`config.mk`:
```
export PLATFORM = ihp-sg13g2
export DESIGN_NAME = traffic_light_driver
export DESIGN_NICKNAME = d
export VERILOG_FILES = /design/src/rtl/traffic_light_driver.sv
export SDC_FILE = /design/constraint.sdc
export NUM_CORES = 1
export LEC_CHECK = 0
export ABC_AREA = 1
export BUFFER_PORTS_ARGS = -buffer_cell sg13g2_buf_2
export CAP_MARGIN = 20
export CORE_MARGIN = 20
export CORE_UTILIZATION = 40
export CTS_CLUSTER_DIAMETER = 150
export DETAILED_ROUTE_END_ITERATION = 16
export SKIP_CTS_REPAIR_TIMING = 1
export SLEW_MARGIN = 30
export SYNTH_ARGS = -nofsm -noshare
export SYNTH_HDL_FRONTEND = slang
export SYNTH_SLANG_ARGS = --single-unit
```
`constraint.sdc`:
```
create_clock -name clock_div -period 0.9 [get_ports clock_div]
set_input_delay 0.18 -clock clock_div [delete_from_list [all_inputs] [get_ports clock_div]]
set_output_delay 0.18 -clock clock_div [all_outputs]
set_load 0.02 [all_outputs]
```
`src/rtl/traffic_light_driver.sv`:
```
// Lamp/seven-segment output stage with an independent phase-sequence checker.
// One-tick sampling lag; a sequence error latches a flashing-yellow safe mode.
module traffic_light_driver #(
  parameter logic [3:0] GREEN_LOAD  = 4'd15,
  parameter logic [3:0] YELLOW_LOAD = 4'd5,
  parameter logic [3:0] RED_LOAD    = 4'd10
) (
  input  logic       clock_div,
  input  logic       reset,
  input  logic [1:0] state_in,
  input  logic [3:0] count_in,
  output logic       red,
  output logic       yellow,
  output logic       green,
  output logic [6:0] seg_tens,
  output logic [6:0] seg_ones,
  output logic       fault,
  output logic [7:0] cycles
);

  typedef enum logic [1:0] {
    ST_GREEN   = 2'd0,
    ST_YELLOW  = 2'd1,
    ST_RED     = 2'd2,
    ST_ILLEGAL = 2'd3
  } phase_e;

  localparam logic [6:0] SEG_BLANK = 7'h7F;
  localparam logic [6:0] SEG_ONE   = 7'h79;
  localparam logic [6:0] SEG_DASH  = 7'h3F;

  phase_e     es_q, es_d;
  logic [3:0] ec_q, ec_d;
  logic       fault_q, fault_d;
  logic       blink_q, blink_d;
  logic [7:0] cycles_q, cycles_d;
  logic       red_q, red_d, yellow_q, yellow_d, green_q, green_d;
  logic [6:0] tens_q, tens_d, ones_q, ones_d;
  logic       match;

  function automatic logic [6:0] digit(input logic [3:0] d);
    case (d)
      4'd0:    digit = 7'h40;
      4'd1:    digit = 7'h79;
      4'd2:    digit = 7'h24;
      4'd3:    digit = 7'h30;
      4'd4:    digit = 7'h19;
      4'd5:    digit = 7'h12;
      4'd6:    digit = 7'h02;
      4'd7:    digit = 7'h78;
      4'd8:    digit = 7'h00;
      4'd9:    digit = 7'h10;
      default: digit = SEG_DASH;
    endcase
  endfunction

  assign match = (phase_e'(state_in) == es_q) && (count_in == ec_q);

  always_comb begin
    es_d     = es_q;
    ec_d     = ec_q;
    fault_d  = fault_q;
    blink_d  = blink_q;
    cycles_d = cycles_q;
    red_d    = red_q;
    yellow_d = yellow_q;
    green_d  = green_q;
    tens_d   = tens_q;
    ones_d   = ones_q;
    if (fault_q) begin
      // Safe mode: everything frozen except the yellow flasher.
      blink_d  = ~blink_q;
      yellow_d = ~blink_q;
    end else if (!match) begin
      fault_d  = 1'b1;
      blink_d  = 1'b1;
      yellow_d = 1'b1;
      red_d    = 1'b0;
      green_d  = 1'b0;
      tens_d   = SEG_DASH;
      ones_d   = SEG_DASH;
    end else begin
      red_d    = (phase_e'(state_in) == ST_RED);
      yellow_d = (phase_e'(state_in) == ST_YELLOW);
      green_d  = (phase_e'(state_in) == ST_GREEN);
      tens_d   = (count_in >= 4'd10) ? SEG_ONE : SEG_BLANK;
      ones_d   = digit((count_in >= 4'd10) ? count_in - 4'd10 : count_in);
      if (ec_q != 4'd0) begin
        ec_d = ec_q - 4'd1;
      end else begin
        case (es_q)
          ST_GREEN:  begin es_d = ST_YELLOW; ec_d = YELLOW_LOAD; end
          ST_YELLOW: begin es_d = ST_RED;    ec_d = RED_LOAD;    end
          default: begin
            es_d = ST_GREEN;
            ec_d = GREEN_LOAD;
            if (cycles_q != 8'hFF) cycles_d = cycles_q + 8'd1;
          end
        endcase
      end
    end
  end

  always_ff @(posedge clock_div or negedge reset) begin
    if (!reset) begin
      es_q     <= ST_GREEN;
      ec_q     <= GREEN_LOAD;
      fault_q  <= 1'b0;
      blink_q  <= 1'b0;
      cycles_q <= 8'd0;
      red_q    <= 1'b1;
      yellow_q <= 1'b0;
      green_q  <= 1'b0;
      tens_q   <= SEG_BLANK;
      ones_q   <= SEG_BLANK;
    end else begin
      es_q     <= es_d;
      ec_q     <= ec_d;
      fault_q  <= fault_d;
      blink_q  <= blink_d;
      cycles_q <= cycles_d;
      red_q    <= red_d;
      yellow_q <= yellow_d;
      green_q  <= green_d;
      tens_q   <= tens_d;
      ones_q   <= ones_d;
    end
  end

  assign red      = red_q;
  assign yellow   = yellow_q;
  assign green    = green_q;
  assign seg_tens = tens_q;
  assign seg_ones = ones_q;
  assign fault    = fault_q;
  assign cycles   = cycles_q;

endmodule

```
# --- After elaboration in Yosys (flattened, before gate mapping) ---
# Memories as Yosys holds them, arrays and structs flattened.
# Index checks and enable logic that the tools add are counted.
word_totals:
  reg_bits: 33
  latchBits: 0
  ramBits: 0
  rom_bits: 112
  in_bits: 8
  out_inout_bits: 26
  word_cells: 49
  n_memories: 1
memory_table:
  columns: ["name", "words", "width", "rd", "rd_ports_with_merged_regs", "write_ports", "line_no", "text"]
  rows:
  - ["(name not given)", 16, 7, 1, 0, 0, "42", "case (d)"]
classes:
  n_addsub: 3
  n_mul: 0
  n_div: 0
  n_lt_le_gt_ge: 1
  eq_ne: 7
  shifts: 0
  n_mux: 15
  n_bitwise: 4
  reduce_logical: 8
ops:
  columns: ["op", "n"]
  rows:
  - ["$mux W7", 2]
  - ["$add A8 B1 Y8 const B", 1]
  - ["$mux W1", 8]
  - ["$mux W4", 2]
  - ["$ne A8 B8 Y1 const B", 1]
  - ["$pmux W4 S2", 1]
  - ["$reduce_and A5 Y1", 1]
  - ["$eq A2 B1 Y1 const B", 2]
  - ["$eq A4 B4 Y1", 1]
  - ["$ge A4 B4 Y1 const B", 1]
  - ["$logic_not A2 Y1", 2]
  - ["$not A1 Y1", 4]
  - ["$pmux W2 S2", 1]
  - ["$reduce_bool A4 Y1", 1]
  - ["$sub A4 B1 Y4 const B", 1]
  - ["$sub A4 B4 Y4 const B", 1]
  - ["$mux W3", 1]
  - ["$reduce_and A3 Y1", 1]
  - ["$eq A2 B2 Y1", 1]
  - ["$eq A2 B2 Y1 const B", 1]
  - ["$ne A2 B2 Y1 const B", 1]
  - ["$reduce_and A2 Y1", 1]
  - ["$reduce_or A2 Y1", 1]
  - ["$logic_and A1 B1 Y1", 1]

# --- Longest topological paths before layout ---
depth:
  ltp_word: 4
  ltp_mapped: 10

# --- Least setup slack after synthesis ---
# No wires, ideal clock.
synth_path:
  path_kind: "register -> register"
  start: "reg cycles_q[0], in the netlist cycles[0]"
  end: "reg cycles_q[4], in the netlist cycles[4]"
  setup_ns: 0.119
  arrival_time_ns: 0.950
  required_ns: 0.781
  setup_slack_ns: -0.169
  path_stages_with_launch: 9
  synth_period_minus_slack_ns: 1.069
  cell_sequence: "dfrbpq_1 -> nand2_2 -> nor3_2 -> nand2_2 -> nor2b_2 -> nand2b_2 -> nand3_1 -> nand2_1 -> nand2_1"
synth_via:
  elab_chain_len: 2
synth_lines:
  columns: ["element", "line_no", "text"]
  rows:
  - ["start: declaration", "36", "logic [7:0] cycles_q, cycles_d;"]
  - ["start signal: assignment", "121", "cycles_q <= cycles_d;"]
  - ["parallel branches: the longest is 2 deep, another holds $add A8 B1 Y8", null, null]
# Parallel ways; which one is timed is not known.
# A chain may end at the register's enable or synchronous reset.

# --- Worst setup path after layout ---
layout_path:
  start: "reg ec_q[0]"
  end: "reg cycles_q[7], in the netlist cycles[7]"
layout_via:
  elab_chain_len: 3
layout_lines:
  columns: ["element", "line_no", "text"]
  rows:
  - ["start: declaration", "33", "logic [3:0] ec_q, ec_d;"]
  - ["start signal: assignment", "107", "ec_q <= GREEN_LOAD;"]
  - ["start signal: assignment", "118", "ec_q <= ec_d;"]
  - ["$eq A4 B4 Y1 / $reduce_bool A4 Y1 (equally long branches)", "57, 88", null]
  - ["$logic_and A1 B1 Y1 / $not A1 Y1 (equally long branches)", null, null]
  - ["$reduce_and A5 Y1 (no source line) *", null, null]
# Mark *: on every way between the ends. The rest lies on a longest branch, timed or not.

==> summary.md <==
| Metric | Value |
|---|---|
| Final hold violation count | `0` |
| Cell family with most CP delay | `simple AND/OR/NAND/NOR gates` |
| First-pass DRT Iterations | `4` |
| Clock slew at reported path FFs | `0.05 ns` |
| Remaining DRCs | `0` |
| Avg Cell Area, Syn | `14.4 um2` |
| Commonest non-fill, non-tap cell in the layout | `buf_1` |
| Metal3 GRT Util | `7.48%` |
| Leakage power | `0.197 uW` |
| Diode count | `0` |
| Ys Warns | `1` |
| WP buf/inv | `1` |
| Die W | `122 um` |
| Switching power | `356 uW` |
| Least-Margin Pin Slew | `0.172 ns` |
| CTS H-tree depth | `2` |
| CP peak stage delay | `0.22 ns` |
| TAP cells | `0` |
| Most frequent cells in the layout | `38 x buf_1, 37 x buf_2, 34 x nand2_1` |
| Final slew viol count | `0` |
| Area growth, synth to finish | `35.0%` |
| Global route total overflow | `0` |
| Crit path DAT | `1.17 ns` |
| Status | `finished, violations left` |
| Die Span Y | `122 um` |
| Initial Util | `41.7%` |
| RSZ-0062 raised after global routing | `yes` |
| Cells on worst reg2reg path | `8` |
| Critical path peak fanout | `8` |
| Ports | `34` |
| R2r endpoint | `cycles[7]$_DFFE_PN0P_` |
| Yosys reg bits | `28` |
| Pin count of the biggest net entering global routing | `9` |
| Cell Pwr Density | `616 nW/um2` |
| Clock sinks | `28` |
| Mapped Cells | `187` |
| Total GRT Usage | `4.76%` |
| Most used routing layer | `Metal2` |
| Clock insertion delay at the later pin of the skew report | `0.20 ns` |
| DR iter-0 viols | `30` |
| Critical path, cell by cell | `inv_2 -> nand2_2 -> nand3_1 -> nor2_2 -> nand3_1 -> nor2b_2 -> nand3_1 -> nand2b_1` |
| Max Freq | `920 MHz` |
| Metal2 global-route usage | `12.1%` |
| Most frequent CP cell | `nand3_1` |
| Critical-path top delay cell | `dfrbpq_2` |
| Core ar. | `6480 um2` |
| VDD IR-drop max | `7.44 mV` |
| Via/cell ratio | `5.01` |
| Seq/Total Area, Yosys | `50.8%` |
| Fraction of layout cells with a size suffix above 1 | `30.6%` |
| Die area | `14900 um2` |
| Setup-failing EPs final | `27` |
| Placed cell areas | `3350 um2` |
| Total Nets Final | `279` |
| P_int | `1890 uW` |
| Routability cong. | `0.481` |
| Crit path capture type | `flop` |
| Global-route wire length before repair | `7.84 mm` |
| Rows | `21` |
| Port bufs | `29` |
| Reg power frac | `71.7%` |
| Final worst-path cycle share | `121%` |
| Post-route design area | `3650 um2` |
| Vias in the first global route | `1366` |
| R2R Path Start | `ec_q[0]$_DFFE_PN1P_` |
| TritonCTS Buffers | `5` |
| Min-Delay Path Class | `input pin to async pin` |
| Final wirelength | `5.12 mm` |
| Metal4 usage | `0%` |
| Clock buffer depth | `2` |
| Routed Antenna Nets | `0` |
| Final HPWL DP | `4.02 mm` |
| Final WS setup | `-0.186 ns` |
| Max Cap Viol | `0` |
| Clock network fraction of total power | `22.2%` |
| Crit Path Class | `flop to flop` |
| Combinational fraction of design power | `6.1%` |
| CTS tree | `built` |
| Reg2Reg Setup Slack | `-0.19 ns` |
| CP required | `0.98 ns` |
| CTS Root Cell | `buf_4` |
| Yosys cell types | `25` |
| Min Tclk post-route | `1.09 ns` |
| Rel. slew slack | `93.1%` |
| CP startpoint kind | `flop` |
| Failing checks | `setup timing` |
| Max-fanout violation count | `0` |
| Routed wire length per instance | `18.9 um` |
| Setup TNS | `-2.38 ns` |
| Sw frac | `15.8%` |
| Initial antenna violation count | `0` |
| Clock skew | `0.00543 ns` |
| DR vias | `1358` |
| Post-Syn Area | `2700 um2` |
## routing by layer
metal	routed length, um	up-vias
Metal1	-	776
Metal2	2990	572
Metal3	2090	10
Metal4	44	0
Metal5	0	-
## worst max path at each step
stage	endpoint	depth (start not counted)	slack [ns]	startpoint
floorplan	cycles[4]$_DFFE_PN0P_	8	-0.13	cycles[0]$_DFFE_PN0P_
global placement	cycles[1]$_DFFE_PN0P_	10	-0.24	state_in[0]
detailed placement	cycles[1]$_DFFE_PN0P_	10	-0.24	state_in[0]
CTS	cycles[1]$_DFFE_PN0P_	8	-0.21	ec_q[0]$_DFFE_PN1P_
global route	cycles[2]$_DFFE_PN0P_	8	-0.27	ec_q[0]$_DFFE_PN1P_
finish	cycles[7]$_DFFE_PN0P_	8	-0.19	ec_q[0]$_DFFE_PN1P_
## per-stage QoR
step / std cells / utilization, % / hold slack, ns / setup WS (ns) / total power [uW]
after detailed placement: 263 / 51.7 / 0.276 / -0.240 / 1760
after global placement: 263 / 51.7 / 0.272 / -0.245 / 1760
after CTS: 270 / 53.1 / 0.226 / -0.212 / 2260
final: 271 / 56.3 / 0.234 / -0.186 / 2250
after floorplan: 190 / - / 0.262 / -0.125 / 1690
after global routing: 271 / 56.3 / 0.224 / -0.269 / 2320
## state kept, by name, indices dropped and copies added (netlist names)
signal    cells
blink_q       1
cycles        8
ec_q          4
es_q          2
fault         1
green         1
red           1
seg_ones      7
seg_tens      2
yellow        1
## area by class of cell
class | instances | area, um2
inverter | 30 | 183
sequential | 28 | 1380
multi-input combinational | 121 | 1170
timing repair buffer | 81 | 789
fill | 379 | 2830
clock buffer | 7 | 87.1
tie | 4 | 29.0
## power by group through the flow
| stage | combinational [uW] | sequential, uW | clock [uW] |
|---|---|---|---|
| final | 137 | 1610 | 500 |
| after global routing | 151 | 1610 | 560 |
| after CTS | 131 | 1610 | 519 |
| after detailed placement | 131 | 1630 | 0 |
| after global placement | 130 | 1630 | 0 |
| after floorplan | 61.9 | 1630 | 0 |
## cells in the mapped netlist, drive strengths merged
| master | number | area, um2 |
|---|---|---|
| a21oi | 9 | 81.6 |
| nor2 | 14 | 105 |
| nor3 | 6 | 61.7 |
| nand4 | 1 | 10.9 |
| xor2 | 4 | 58.1 |
| xnor2 | 5 | 72.6 |
| nor2b | 6 | 68.9 |
| inv | 30 | 165 |
| and2 | 1 | 9.07 |
| nand3 | 14 | 127 |
| tiehi | 1 | 7.26 |
| nand2 | 40 | 301 |
| o21ai | 14 | 127 |
| nand2b | 2 | 23.6 |
| buf | 7 | 52.6 |
| dfrbpq | 28 | 1370 |
| a21o | 2 | 25.4 |
| a22oi | 3 | 32.5 |
## kinds of logic after synthesis
group / after synthesis / share of synthesized area [%]
AND/OR/NAND/NOR: 84 / 26.2
buffers and inverters: 37 / 8.06
AO/OA/AOI/OAI: 28 / 9.87
flip-flops: 28 / 50.8
XOR/XNOR: 9 / 4.84
other: 1 / 0.269
No activity file was read; power rests on OpenSTA's default activity.
